## src/rtl/ifetch_unit_pkg.sv

```systemverilog
// Shared definitions for the instruction-fetch stage: FSM states, reset PC and IR field slices.
// The field slices are also used by the control decoder.
package ifetch_unit_pkg;

  typedef enum logic [1:0] {
    S_BOOT = 2'd0,
    S_REQ  = 2'd1,
    S_WAIT = 2'd2,
    S_HOLD = 2'd3
  } state_t;

  localparam logic [31:0] RESET_PC_DEF = 32'h0000_3000;
  localparam logic [31:0] PC_STEP_DEF  = 32'd4;

  localparam int OP_HI = 31;
  localparam int OP_LO = 26;
  localparam int FN_HI = 5;
  localparam int FN_LO = 0;

endpackage

```

## src/rtl/ifetch_unit_if.sv

```systemverilog
// Fetch-stage bus: instruction-memory port, redirect input and decode handshake.
// master = fetch unit side, slave = memory/decode side.
interface ifetch_unit_if;

  logic        imem_req;
  logic [31:0] imem_addr;
  logic        imem_rvalid;
  logic [31:0] imem_rdata;
  logic        redirect_valid;
  logic [31:0] redirect_pc;
  logic        id_valid;
  logic        id_ready;
  logic [31:0] id_instr;
  logic [31:0] id_pc;
  logic [5:0]  id_opcode;
  logic [5:0]  id_funct;
  logic        if_misalign;

  modport master (
    output imem_req, imem_addr, id_valid, id_instr, id_pc, id_opcode, id_funct, if_misalign,
    input  imem_rvalid, imem_rdata, redirect_valid, redirect_pc, id_ready
  );

  modport slave (
    input  imem_req, imem_addr, id_valid, id_instr, id_pc, id_opcode, id_funct, if_misalign,
    output imem_rvalid, imem_rdata, redirect_valid, redirect_pc, id_ready
  );

endinterface

```

## src/rtl/ifetch_unit_pc_reg.sv

```systemverilog
// PC register with sequential increment, redirect load and (with IFETCH_ALIGN_CHECK_EN)
// rejection of misaligned redirect targets.
import ifetch_unit_pkg::*;

module ifetch_unit_pc_reg #(
  parameter logic [31:0] RESET_PC = RESET_PC_DEF,
  parameter logic [31:0] PC_STEP  = PC_STEP_DEF
) (
  input  logic        clk,
  input  logic        rst_n,
  input  logic        inc,
  input  logic        redir,
  input  logic [31:0] redir_pc,
  output logic [31:0] pc,
  output logic        misalign
);

`ifdef IFETCH_ALIGN_CHECK_EN
  logic bad;
  logic misalign_q;

  assign bad = redir && (redir_pc[1:0] != 2'b00);

  // A rejected target leaves pc alone so the current instruction is refetched.
  always_ff @(posedge clk or negedge rst_n) begin
    if (!rst_n) begin
      pc         <= RESET_PC;
      misalign_q <= 1'b0;
    end else begin
      if (redir && !bad) begin
        pc <= redir_pc;
      end else if (inc) begin
        pc <= pc + PC_STEP;
      end
      misalign_q <= bad;
    end
  end

  assign misalign = misalign_q;
`else
  always_ff @(posedge clk or negedge rst_n) begin
    if (!rst_n) begin
      pc <= RESET_PC;
    end else if (redir) begin
      pc <= redir_pc & ~32'd3;
    end else if (inc) begin
      pc <= pc + PC_STEP;
    end
  end

  assign misalign = 1'b0;
`endif

endmodule

```

## src/rtl/ifetch_unit.sv

```systemverilog
// Instruction-fetch stage: one-outstanding imem requests, IR latch and decode handshake.
// Optional redirect alignment check under IFETCH_ALIGN_CHECK_EN.
import ifetch_unit_pkg::*;

module ifetch_unit #(
  parameter logic [31:0] RESET_PC = RESET_PC_DEF,
  parameter logic [31:0] PC_STEP  = PC_STEP_DEF
) (
  input  logic          clk,
  input  logic          rst_n,
  ifetch_unit_if.master bus
);

  // state  | meaning
  // S_BOOT | first cycle after reset, nothing issued
  // S_REQ  | imem_req driven with imem_addr = pc
  // S_WAIT | one request outstanding; drop marks its word as stale
  // S_HOLD | IR valid, waiting for decode to take it

  state_t      state;
  logic        req_q;
  logic        valid_q;
  logic        drop;
  logic [31:0] ir;
  logic [31:0] id_pc_q;
  logic [31:0] pc;
  logic        misalign;
  logic        redir;
  logic        inc;

  assign redir = bus.redirect_valid && (state != S_BOOT);
  assign inc   = (state == S_HOLD) && bus.id_ready && !redir;

  ifetch_unit_pc_reg #(
    .RESET_PC (RESET_PC),
    .PC_STEP  (PC_STEP)
  ) u_pc_reg (
    .clk      (clk),
    .rst_n    (rst_n),
    .inc      (inc),
    .redir    (redir),
    .redir_pc (bus.redirect_pc),
    .pc       (pc),
    .misalign (misalign)
  );

  always_ff @(posedge clk or negedge rst_n) begin
    if (!rst_n) begin
      state   <= S_BOOT;
      req_q   <= 1'b0;
      valid_q <= 1'b0;
      drop    <= 1'b0;
      ir      <= '0;
      id_pc_q <= '0;
    end else begin
      case (state)
        S_BOOT: begin
          state <= S_REQ;
          req_q <= 1'b1;
        end
        S_REQ: begin
          req_q <= 1'b0;
          state <= S_WAIT;
          drop  <= redir;
        end
        S_WAIT: begin
          if (bus.imem_rvalid) begin
            // A redirect arriving with the word makes it stale too; no drop needed.
            if (drop || redir) begin
              drop  <= 1'b0;
              state <= S_REQ;
              req_q <= 1'b1;
            end else begin
              ir      <= bus.imem_rdata;
              id_pc_q <= pc;
              valid_q <= 1'b1;
              state   <= S_HOLD;
            end
          end else if (redir) begin
            drop <= 1'b1;
          end
        end
        S_HOLD: begin
          if (redir || bus.id_ready) begin
            valid_q <= 1'b0;
            state   <= S_REQ;
            req_q   <= 1'b1;
          end
        end
        default: state <= S_BOOT;
      endcase
    end
  end

  assign bus.imem_req    = req_q;
  assign bus.imem_addr   = pc;
  assign bus.id_valid    = valid_q;
  assign bus.id_instr    = ir;
  assign bus.id_pc       = id_pc_q;
  assign bus.id_opcode   = ir[OP_HI:OP_LO];
  assign bus.id_funct    = ir[FN_HI:FN_LO];
  assign bus.if_misalign = misalign;

endmodule

```

## src/flat_wrapper.sv

```systemverilog
// flat-port wrapper written by rule: the top's interface ports become plain ports
module ifetch_unit_flat 
#(
  parameter logic [31:0] RESET_PC = RESET_PC_DEF,
  parameter logic [31:0] PC_STEP  = PC_STEP_DEF
)
  (clk, rst_n, bus_imem_req, bus_imem_addr, bus_id_valid, bus_id_instr, bus_id_pc, bus_id_opcode, bus_id_funct, bus_if_misalign, bus_imem_rvalid, bus_imem_rdata, bus_redirect_valid, bus_redirect_pc, bus_id_ready);
  ifetch_unit_if bus_i ();
  input  logic clk;
  input  logic rst_n;
  output wire logic [$bits(bus_i.imem_req)-1:0] bus_imem_req;
  output wire logic [$bits(bus_i.imem_addr)-1:0] bus_imem_addr;
  output wire logic [$bits(bus_i.id_valid)-1:0] bus_id_valid;
  output wire logic [$bits(bus_i.id_instr)-1:0] bus_id_instr;
  output wire logic [$bits(bus_i.id_pc)-1:0] bus_id_pc;
  output wire logic [$bits(bus_i.id_opcode)-1:0] bus_id_opcode;
  output wire logic [$bits(bus_i.id_funct)-1:0] bus_id_funct;
  output wire logic [$bits(bus_i.if_misalign)-1:0] bus_if_misalign;
  input wire logic [$bits(bus_i.imem_rvalid)-1:0] bus_imem_rvalid;
  input wire logic [$bits(bus_i.imem_rdata)-1:0] bus_imem_rdata;
  input wire logic [$bits(bus_i.redirect_valid)-1:0] bus_redirect_valid;
  input wire logic [$bits(bus_i.redirect_pc)-1:0] bus_redirect_pc;
  input wire logic [$bits(bus_i.id_ready)-1:0] bus_id_ready;
  assign bus_imem_req = bus_i.imem_req;
  assign bus_imem_addr = bus_i.imem_addr;
  assign bus_id_valid = bus_i.id_valid;
  assign bus_id_instr = bus_i.id_instr;
  assign bus_id_pc = bus_i.id_pc;
  assign bus_id_opcode = bus_i.id_opcode;
  assign bus_id_funct = bus_i.id_funct;
  assign bus_if_misalign = bus_i.if_misalign;
  assign bus_i.imem_rvalid = bus_imem_rvalid;
  assign bus_i.imem_rdata = bus_imem_rdata;
  assign bus_i.redirect_valid = bus_redirect_valid;
  assign bus_i.redirect_pc = bus_redirect_pc;
  assign bus_i.id_ready = bus_id_ready;
  ifetch_unit #(.RESET_PC(RESET_PC), .PC_STEP(PC_STEP)) u_core (.clk(clk), .rst_n(rst_n), .bus(bus_i));
endmodule
```

## config.mk

```make
export PLATFORM = asap7
export DESIGN_NAME = ifetch_unit_flat
export DESIGN_NICKNAME = d
export VERILOG_FILES = /design/src/rtl/ifetch_unit_pkg.sv /design/src/rtl/ifetch_unit_if.sv /design/src/rtl/ifetch_unit_pc_reg.sv /design/src/rtl/ifetch_unit.sv /design/src/flat_wrapper.sv
export SDC_FILE = /design/constraint.sdc
export NUM_CORES = 1
export LEC_CHECK = 0
export BUFFER_PORTS_ARGS = -buffer_cell BUFx2_ASAP7_75t_R
export CAP_MARGIN = 20
export CELL_PAD_IN_SITES_DETAIL_PLACEMENT = 2
export CELL_PAD_IN_SITES_GLOBAL_PLACEMENT = 2
export CORE_MARGIN = 2
export CORE_UTILIZATION = 30
export CORNER = BC
export CTS_BUF_LIST = BUFx16f_ASAP7_75t_R
export DETAILED_ROUTE_END_ITERATION = 7
export GPL_ROUTABILITY_DRIVEN = 0
export MAX_ROUTING_LAYER = M5
export PLACE_DENSITY_LB_ADDON = 0.1
export SETUP_SLACK_MARGIN = 40.0
export SYNTH_ARGS = -nofsm -noshare
export SYNTH_HDL_FRONTEND = slang
export SYNTH_SLANG_ARGS = --single-unit
```

## constraint.sdc

```tcl
# times in ps, capacitances in fF
create_clock -name clk -period 230 [get_ports clk]
set_clock_uncertainty 15 [all_clocks]
set_input_delay 11.5 -clock clk [delete_from_list [all_inputs] [get_ports clk]]
set_output_delay 11.5 -clock clk [all_outputs]
set_load 3 [all_outputs]
```

# After elaboration in Yosys (flattened, before gate mapping)
# Cells that the tools add are included.
# W data, S select, Z words.
# word_totals
register_bits	101
inputBits	69
output_inout_bits	111
elab_cells	52
# op_classes
reduce_logical	16
n_addsub	1
n_bitwise	1
eq_ne	9
muxes	18
# op_table
cell	n
$mux W32	2
$add A32 B3 Y32 const B	1
$mux W1	9
$reduce_and A3 Y1	3
$pmux W2 S4	1
$reduce_bool A2 Y1	4
$mux W2	3
$ne A2 B2 Y1 const B	3
$ne A3 B2 Y1 const B	2
$eq A2 B2 Y1 const B	2
$pmux W1 S2	2
$pmux W1 S4	1
$reduce_and A4 Y1	1
$logic_and A1 B1 Y1	3
$eq A2 B1 Y1 const B	1
$logic_not A2 Y1	1
$logic_or A1 B1 Y1	2
$ne A2 B1 Y1 const B	1
$reduce_and A2 Y1	1
$logic_not A1 Y1	1
$not A1 Y1	1

# Depth between registers and ports, before layout
# Gate-level depths: netlist (run 1).
# logic_depth
depth_word	6
mapped_depth	6

# Modules after synthesis
# Synthesis (run 1) repeated with hierarchy kept, for this count alone.
# hier_totals
cells_unflattened	550
hier_area_um2	77.988
# by_module_without_submodules
module	area_per_inst_um2	cells_per_inst	seq_area_each_um2	instances
ifetch_unit	45.635	313	26.157	1
ifetch_unit_pc_reg	32.353	237	11.372	1

# Worst setup path before layout (run 1)
# Ideal clock, no wire load.
# synth_path
path_type	register to register
start	reg u_core.u_pc_reg.pc[3]
end	reg u_core.u_pc_reg.pc[15]
slack_ps	-15.2
path_stages_with_launch	7
setup_ps	14.8
required_time_ps	200.2
arrival_time_ps	215.5
cell_sequence	DFFASRHQNx1 OR3x1 OR5x1 BUFx3 OR4x1 NAND3x1 OA211x2
# synth_between
elab_chain_cells	3
# synth_lines
element	line	source
start, declared	ifetch_unit_pc_reg.sv:14	output logic [31:0] pc,
start signal, assigned	ifetch_unit_pc_reg.sv:45	pc <= redir_pc & ~32'd3;
start signal, assigned	ifetch_unit_pc_reg.sv:47	pc <= pc + PC_STEP;
$add A32 B3 Y32	ifetch_unit_pc_reg.sv:47	
$mux W32	ifetch_unit_pc_reg.sv:46	end else if (inc) begin
$mux W32	ifetch_unit_pc_reg.sv:44	end else if (redir) begin
# Every way passes these cells. The select of a mux whose other input is x is not followed.
# A chain may end at the register's enable or synchronous reset.

# Final worst setup path (run 1)
# layout_path
start	reg u_core.u_pc_reg.pc[9]
end	reg u_core.u_pc_reg.pc[25]
# Same word-level chain as after synthesis.

==> out/results.txt, run 1 <==
CTS tree: done
Net Sw Frac: 38.1%
run status: complete, but fails checks
sw power: 1650 uW
I/O pin total: 180
Die H: 19.8 um
worst r2r src: u_core.u_pc_reg.pc[9]
number of synthesized register bits: 97
clock buffer depth: 2
final setup vio count: 1
1st-pass router iterations: 4
Final WS setup: -1.30 ps
worst-margin pin slew: 109 ps
Final ANT Viol Nets: 0
Remaining Overflow, GRT: 0
Worst setup EP type: register
worst hold start: bus_redirect_pc[5]
CP Class: reg -> reg
Synthesis Warnings: 1
Max Used Layer: M5
WL M4: 245 um
crit path launch type: register
Hold WS: 2.38 ps
minimum clock period: 231 ps
syn_area_per_cell: 0.136 um2
Routed WL: 3.01 mm
dpl cell area: 96.6 um2
GR Util All Layers: 11.7%
Post-Synthesis Cell Area: 74.9 um2
fin nets: 1135
H-tree depth: 3
Hold Crit Class: in -> reg
Starting DRT DRC Count: 128
Slew HR: 66.0%
largest net degree at the start of global routing: 35
Cell Pwr Density: 35600 nW/um2
Hold Crit Depth: 5
Worst-path clk slew: 12 ps
largest family of logic cells by synthesized area: simple AND/OR/NAND/NOR gates
Routed wire per std cell: 2.54 um
Setup TNS: -1.30 ps
first-pass GRT wire length: 4.40 mm
Root Driver: BUFx16f
maxcap violations: 0
Seq/Total Area, Yosys: 49.1%
Final Max Slew Viols: 0
design area: 122 um2
ratio of cells with drive above 1 in the final layout: 58.4%
Yosys cell types: 32
n_diodes: 0
port bufs: 172
Residual DRC: 0
Max IR drop VDD: 8700 uV
WP data required: 248 ps
Fill cells: 1734
f_max: 4320 MHz
Worst R2R End: u_core.u_pc_reg.pc[25]
final hold viol count: 0
DR WL M3: 1.50 mm
Seq pwr share: 28.4%
Sink Count: 97
period utilisation layout: 101%
hpwl dp: 1.86 mm
hold endpoint: u_core.u_pc_reg.pc[5]
Clk pwr share: 15.1%
wl on M2: 1.14 mm
vias in the first global route: 7500
Leak Pwr: 0.0731 uW
Crit Path Max Fanout: 5
DR vias/cell: 6.28
Initial Utilization: 31.0%
Pint: 2690 uW
Compound-Gate Fraction of Synth Area: 18.1%
die span in x: 19.8 um
crit path DAT: 250 ps
worst skew pair latency: 40 ps
Vias: 7447
Area Overhead vs Synth: 62.9%
top_reg_cell synth: DFFASRHQNx1
adder-cell area share of the yosys netlist: 0%
r2r setup slk: -1 ps
RSZ-0062 raised after global routing: true
CTS Buf Count: 9
XOR/XNOR share of the synthesized area: 1.50%
failing checks: negative setup slack
Rows: 57
async set or reset register ratio after synthesis: 100%
Logic pwr share: 56.5%
worst reg-to-reg path cell count: 5
Die Area: 392 um2
most frequent cells in the layout: 348 x BUFx2, 106 x INVx1, 97 x DFFASRHQNx1, 97 x TIEHIx1, 63 x BUFx3
Syn Inst Count: 551
leading cell type in the layout, fill and taps excluded: BUFx2
core region area: 242 um2
post-layout util: 50.4%
Simple-Gate Fraction of Synth Area: 20.3%
-- state kept, by name (all words and copies together) (netlist names) --
signal,cells
u_core.bus.id_instr,32
u_core.bus.id_pc,30
u_core.u_pc_reg.pc,30
u_core.state,2
u_core.bus.id_valid,1
u_core.bus.imem_req,1
u_core.drop,1
-- per-layer routing --
layer / vias up / global-route usage (%)
M3: 390 / 19.3
M6: 0 / -
M7: - / -
M4: 102 / 2.76
M2: 4245 / 18.9
M5: 0 / 2.73
M1: 2710 / -
-- kinds of logic (layout without fill, tap and decap cells) --
kind of cell              Yosys count  in the layout
and+or+nand+nor                   160            160
buffers and inverters             155            575
AOI/OAI and AO/OA                 130            130
DFF                                97             97
xor gates and xnor gates            7              7
other                               2            102
-- area by class of cell --
type                       count  area, um2  area share, %
clock buffer                   9       2.89           2.37
clock inverter                 7      0.569          0.466
inverter                     108       4.84           3.97
multi-input combinational    297       31.7           26.0
sequential                    97       36.8           30.2
tap                          114       3.32           2.73
tie                          102       4.46           3.66
timing repair buffer         451       37.4           30.7
-- stage by stage --
stage	worst slack [ps]	total power (uW)	cells
floorplan	-10.5	2640	651
finish	-1.30	4340	1185
global route	-2.02	4490	1185
detailed placement	-3.81	3320	943
global placement	-0.971	3290	943
CTS	1.96	4220	1172
-- synth_stat cells, types with 2 or more instances --
library cell	count	area share [%]
XNOR2x2	7	1.5
AO221x1	2	0.39
NAND2x1	7	0.82
OAI22x1	4	0.78
OA211x2	19	3.0
NOR3x1	2	0.43
AND3x1	4	0.47
DFFASRHQNx1	97	49
INVx1	108	6.3
AND2x2	44	5.1
AO21x1	50	5.8
OA22x2	3	0.58
OR4x2	6	0.93
BUFx2	44	4.3
OR3x1	19	2.2
OAI21x1	8	1.2
BUFx3	3	0.35
OR5x1	12	1.9
OR4x1	19	2.6
OR2x2	34	4.0
AOI21x1	6	0.93
NOR2x1	8	0.93
NAND3x1	2	0.43
OA21x2	35	4.8
-- power by group through the flow --
stage                     logic (uW)  registers (uW)  clock network [uW]
after floorplan                 1390            1250                   0
after global placement          2050            1240                   0
after detailed placement        2070            1250                   0
after CTS                       2320            1230                 662
after global routing            2570            1250                 679
final                           2450            1230                 656
-- timing repair --
| action | in CTS | in global routing |
|---|---|---|
| setup buffers | 24 | 10 |
| gates resized for setup | 70 | 40 |
| cloned | 14 | 3 |
| hold buffers | 175 | 0 |
| endpoints found under the hold margin | 81 | 0 |
| pin swaps | 51 | 42 |
| endpoints found under the setup margin | 92 | 93 |
-- worst max-delay path, cell delays in order (launching register included) --
cell and delay [ps]:
DFFASRHQNx1 52, OR4x1 32, OR4x2 39, OR3x1 26, OR5x1 32, OA211x2 26
-- worst max path at each step --
stage               cells past startpoint             startpoint                      to
CTS                                     5  u_core.u_pc_reg.pc[4]  u_core.u_pc_reg.pc[25]
floorplan                               6  u_core.u_pc_reg.pc[3]  u_core.u_pc_reg.pc[25]
global placement                        6  u_core.u_pc_reg.pc[2]  u_core.u_pc_reg.pc[20]
finish                                  5  u_core.u_pc_reg.pc[9]  u_core.u_pc_reg.pc[25]
global route                            6  u_core.u_pc_reg.pc[4]  u_core.u_pc_reg.pc[31]
detailed placement                      6  u_core.u_pc_reg.pc[4]  u_core.u_pc_reg.pc[20]
Note: power is estimated with default switching activity, not from simulation.
==> run 2: changes to the inputs <==
Settings changed: CORE_UTILIZATION 30 to 31, SKIP_CTS_REPAIR_TIMING from default to 1, SYNTH_HIERARCHICAL from default to 1, SYNTH_MINIMUM_KEEP_SIZE from default to 0.
==> run 2 against run 1 <==
Effect of this change: the flow now finishes without violations; hold slack got worse by 0.56 ps; setup slack improved by 14 ps; non-clock buffer count decreased by 19; synthesized cell count decreased by 0.18%; flip-flop and latch count rose by 2; design area increased by 2.4%; largest power group unchanged; clock power increased by 3%.
==> out/results.txt, run 2 <==
Root Driver: BUFx16f
Leak Pwr: 0.0721 uW
syn_area_per_cell: 0.142 um2
period utilisation layout: 94.3%
Hold Crit Class: in -> reg
Initial Utilization: 31.6%
Routed WL: 2.65 mm
f_max: 4610 MHz
ratio of cells with drive above 1 in the final layout: 60.7%
Cell Pwr Density: 33800 nW/um2
number of synthesized register bits: 99
Worst-path clk slew: 12 ps
RSZ-0062 raised after global routing: true
DR vias/cell: 5.90
Sink Count: 99
Remaining Overflow, GRT: 0
top_reg_cell synth: DFFASRHQNx1
hpwl dp: 1.82 mm
Final ANT Viol Nets: 0
core region area: 247 um2
WL M4: 150 um
die span in x: 19.9 um
leading cell type in the layout, fill and taps excluded: BUFx2
Post-synth top cells: 104 x INVx1, 99 x DFFASRHQNx1, 76 x OA21x2
Syn Inst Count: 550
Area Overhead vs Synth: 60.1%
I/O pin total: 180
fin nets: 1121
crit path DAT: 225 ps
Final Max Slew Viols: 0
vias in the first global route: 5884
CP Class: reg -> reg
run status: completed
GR Util All Layers: 8.89%
clock buffer depth: 2
Die Area: 394 um2
DR WL M3: 1.36 mm
Synthesis Warnings: 34
dpl cell area: 101 um2
Synth area leader: DFFASRHQNx1
Max IR drop VDD: 9370 uV
Synth top area share: 48.1%
wl on M2: 1.00 mm
most frequent cells in the layout: 360 x BUFx2, 102 x INVx1, 99 x DFFASRHQNx1, 99 x TIEHIx1, 76 x OA21x2
Rows: 58
Yosys cell types: 36
Starting DRT DRC Count: 130
crit path launch type: register
Synth area leaders: DFFASRHQNx1 48%, OA21x2 9.9%, NAND2x1 7.6%
final setup vio count: 0
Crit Path Max Fanout: 15
H-tree depth: 3
Setup TNS: 0 ps
n_diodes: 0
async set or reset register ratio after synthesis: 100%
CTS tree: done
CTS Buf Count: 9
design area: 125 um2
worst skew pair latency: 39 ps
minimum clock period: 217 ps
Post-Synthesis Cell Area: 78.0 um2
maxcap violations: 0
post-layout util: 50.6%
Die H: 19.9 um
first-pass GRT wire length: 3.37 mm
largest net degree at the start of global routing: 37
final hold viol count: 0
count leader, synth: INVx1
Seq/Total Area, Yosys: 48.1%
port bufs: 174
1st-pass router iterations: 3
Worst setup EP type: register
WP data required: 238 ps
Vias: 6919
Residual DRC: 0
Routed wire per std cell: 2.26 um
Slew HR: 81.1%
worst-margin pin slew: 60.6 ps
run 2: changes by cell type in the layout (fill, tap and decap cells not counted), sizes merged, moves of 7 or more:
cell | before | now
NAND2 | 7 | 68
OA21 | 35 | 76
AO21 | 50 | 20
AND2 | 44 | 15
OR2 | 34 | 9
BUF | 460 | 441
OA211 | 19 | 2
AO22 | 1 | 11
AO31 | 0 | 8
OAI21 | 8 | 15
OR4 | 25 | 18
run 2: cells by family (layout without fill, tap and decap cells):
kind of cell / after synthesis / in the layout / synth area share [%]
buffers and inverters: 147 / 555 / 10.6
AND/OR/NAND/NOR: 152 / 152 / 18.3
AO/OA/AOI/OAI: 142 / 142 / 21.3
XOR/XNOR: 7 / 7 / 1.46
other: 3 / 102 / 0.168
flip-flops: 99 / 99 / 48.1
run 2: metal layers:
metal / GRT usage, % / part of all wire, %
M2: 14.4 / 38
M3: 13.7 / 51
M4: 2.34 / 5.7
M5: 3.01 / 5.0
M6: - / 0
M7: - / 0
run 2: path summary, 6_finish.rpt:
check | start | to | slack (ps) | cells past startpoint
setup reg to reg | u_core/state[0] | u_core/bus.id_instr[11] | 13 | 6
setup / recovery | u_core/state[0] | u_core/bus.id_instr[11] | 13 | 6
max in group asynchronous | rst_n | u_core/u_pc_reg/pc[10] | 154 | 5
hold reg to reg | u_core/bus.imem_req | u_core/bus.imem_req | 23 | 1
hold / removal | bus_redirect_pc[29] | u_core/u_pc_reg/pc[29] | 2 | 5
min in group asynchronous | rst_n | u_core/u_pc_reg/pc[13] | 20 | 5
run 2: worst max-delay path, cell delays in order, from the launching register on:
cell and delay, ps:
DFFASRHQNx1 49, INVx2 11, OR5x2 47, BUFx6f 20, BUFx12f 22, NAND2x2 9
OA21x2 17
run 2: through the flow:
| step | cells | total power (uW) | worst slack [ps] | hold WS, ps |
|---|---|---|---|---|
| 6_report | 1173 | 4220 | 13.1 | 1.83 |
| 5_1_grt | 1173 | 4370 | 6.77 | 0.528 |
| 4_1_cts | 949 | 4030 | 7.29 | -35.1 |
| 3_5_place_dp | 933 | 3350 | 11.7 | 8.87 |
| 3_3_place_gp | 933 | 3320 | 13.3 | 9.43 |
| 2_1_floorplan | 649 | 2770 | 6.01 | -29.3 |
run 2: layout make-up:
class / instances / area, um2
clock buffers: 9 / 2.89
clock inverters: 7 / 1.12
fillers: 1716 / 122
inverters: 106 / 4.80
multi-input cells: 301 / 35.5
flip-flops and latches: 99 / 37.5
well taps: 116 / 3.38
tie cells: 102 / 4.46
repair buffers: 432 / 35.1
repair inverters: 1 / 0.0583
run 2: power breakdown:
part / internal [uW] / switching, uW / leakage, uW
logic: 1120 / 1020 / 0.0566
clock network: 379 / 297 / 0.00349
registers: 1080 / 317 / 0.0120
==> run 3: changes to the inputs <==
Settings changed: PLACE_DENSITY from default to 0.86, PLACE_DENSITY_LB_ADDON 0.1 to default.
==> run 3 against run 2 <==
Effect of this change: fmax is 0.47% lower; register-to-register slack hardly changed; via count is 5.9% higher; setup slack worse by 1.0 ps; hold slack worse by 1.6 ps; first-iteration DRC count is 12% higher; final cell count is 0.34% higher; utilization is 0.053 points lower; flip-flop and latch count stayed put; design area is 0.10% lower.
==> out/results.txt, run 3 (synthesis gave the netlist of run 2 again) <==
Slew HR: 78.5%
Starting DRT DRC Count: 146
Worst-path clk slew: 11 ps
Max stage delay on crit path: 45 ps
Pint: 2610 uW
Die Area: 394 um2
Rows: 58
Final ANT Viol Nets: 0
minimum clock period: 218 ps
design area: 125 um2
most frequent cells in the layout: 356 x BUFx2, 104 x INVx1, 99 x DFFASRHQNx1, 99 x TIEHIx1, 76 x OA21x2
Area Overhead vs Synth: 59.9%
Routed WL: 3.05 mm
core region area: 247 um2
die span in x: 19.9 um
Logic pwr share: 52.1%
Initial Utilization: 31.6%
ratio of cells with drive above 1 in the final layout: 60.3%
sw power: 1680 uW
GR Util All Layers: 8.83%
Leak Pwr: 0.0721 uW
vias in the first global route: 5816
run status: completed
Max IR drop VDD: 10800 uV
Remaining Overflow, GRT: 0
Routed wire per std cell: 2.59 um
CTS tree: done
first-pass GRT wire length: 3.33 mm
dpl cell area: 102 um2
Root Driver: BUFx16f
1st-pass router iterations: 4
Final Max Slew Viols: 0
final setup vio count: 0
n_diodes: 0
Clk pwr share: 15.0%
maxcap violations: 0
hpwl dp: 1.84 mm
Die H: 19.9 um
period utilisation layout: 94.8%
Vias: 7327
CP Class: reg -> reg
Final WS setup: 12.0 ps
port bufs: 174
sequence of cells on the critical path: BUFx3, OR5x2, BUFx12f, BUFx6f, NAND2x2, OA21x2
Power Total: 4290 uW
Crit Path Max Fanout: 8
leading cell type in the layout, fill and taps excluded: BUFx2
Residual DRC: 0
H-tree depth: 3
I/O pin total: 180
Sink Count: 99
WP data required: 238 ps
crit path launch type: register
largest net degree at the start of global routing: 37
DR vias/cell: 6.23
Net Sw Frac: 39.2%
crit path DAT: 226 ps
worst-margin pin slew: 68.7 ps
Worst setup EP type: register
Setup TNS: 0 ps
RSZ-0062 raised after global routing: true
post-layout util: 50.5%
clock buffer depth: 2
fin nets: 1125
Hold Crit Class: in -> async
crit path max-delay cell type: DFFASRHQNx1
f_max: 4590 MHz
Cell Pwr Density: 34400 nW/um2
CTS Buf Count: 9
Setup WS pre-CTS: 12.1 ps
worst skew pair latency: 40 ps
Seq pwr share: 32.9%
final hold viol count: 0
[run 3: cell count changes in the layout (fill, tap and decap cells not counted), sizes merged]
cell / before / now
BUF: 441 / 445
CKINVDC: 2 / 0
INV: 112 / 114
[run 3: critical path, delay by kind of cell, from the launching register on]
family                 cells  cell delay, ps
buffers and inverters      3              60
and+or+nand+nor            2              53
DFF                        1              45
AOI/OAI and AO/OA          1              18
[run 3: final timing paths]
kind	from	to	slack (ps)	cells past startpoint
max	u_core/state[1]	u_core/bus.id_instr[16]	12	6
min	rst_n	u_core/bus.id_pc[9]	0.3	4
max reg2reg	u_core/state[1]	u_core/bus.id_instr[16]	12	6
min reg2reg	u_core/bus.imem_req	u_core/bus.imem_req	24	1
max in group asynchronous	rst_n	u_core/u_pc_reg/pc[13]	150	4
min in group clk	bus_redirect_pc[29]	u_core/u_pc_reg/pc[29]	0.5	5
[run 3: metal layers]
| metal | vias up | track usage, % | part of all wire [%] | routed length (um) |
|---|---|---|---|---|
| M1 | 2668 | - | - | - |
| M2 | 4139 | 14.0 | 34 | 1050 |
| M3 | 402 | 14.0 | 54 | 1630 |
| M4 | 118 | 2.25 | 7.3 | 221 |
| M5 | 0 | 2.80 | 4.8 | 147 |
| M6 | 0 | - | 0 | 0 |
| M7 | - | - | 0 | 0 |
[run 3: per-stage QoR]
step / std cells / hold slack, ps
5_1_grt: 1177 / 1.07
6_report: 1177 / 0.251
3_5_place_dp: 933 / 10.2
2_1_floorplan: 649 / -29.3
3_3_place_gp: 933 / 10.2
4_1_cts: 949 / -35.1
[run 3: layout make-up]
cell class	count	area, um2
sequential	99	37.5
clock buffer	9	2.89
clock inverter	7	0.452
tap	116	3.38
inverter	106	4.84
timing repair inverter	1	0.102
timing repair buffer	436	35.7
fill	1702	122
multi-input combinational	301	35.3
tie	102	4.46
[run 3: power by group through the flow]
stage	clock [uW]	combinational [uW]	sequential (uW)
final	643	2230	1410
after detailed placement	0	1950	1410
after global routing	665	2330	1430
after floorplan	0	1370	1400
after global placement	0	1920	1400
after CTS	646	1950	1400
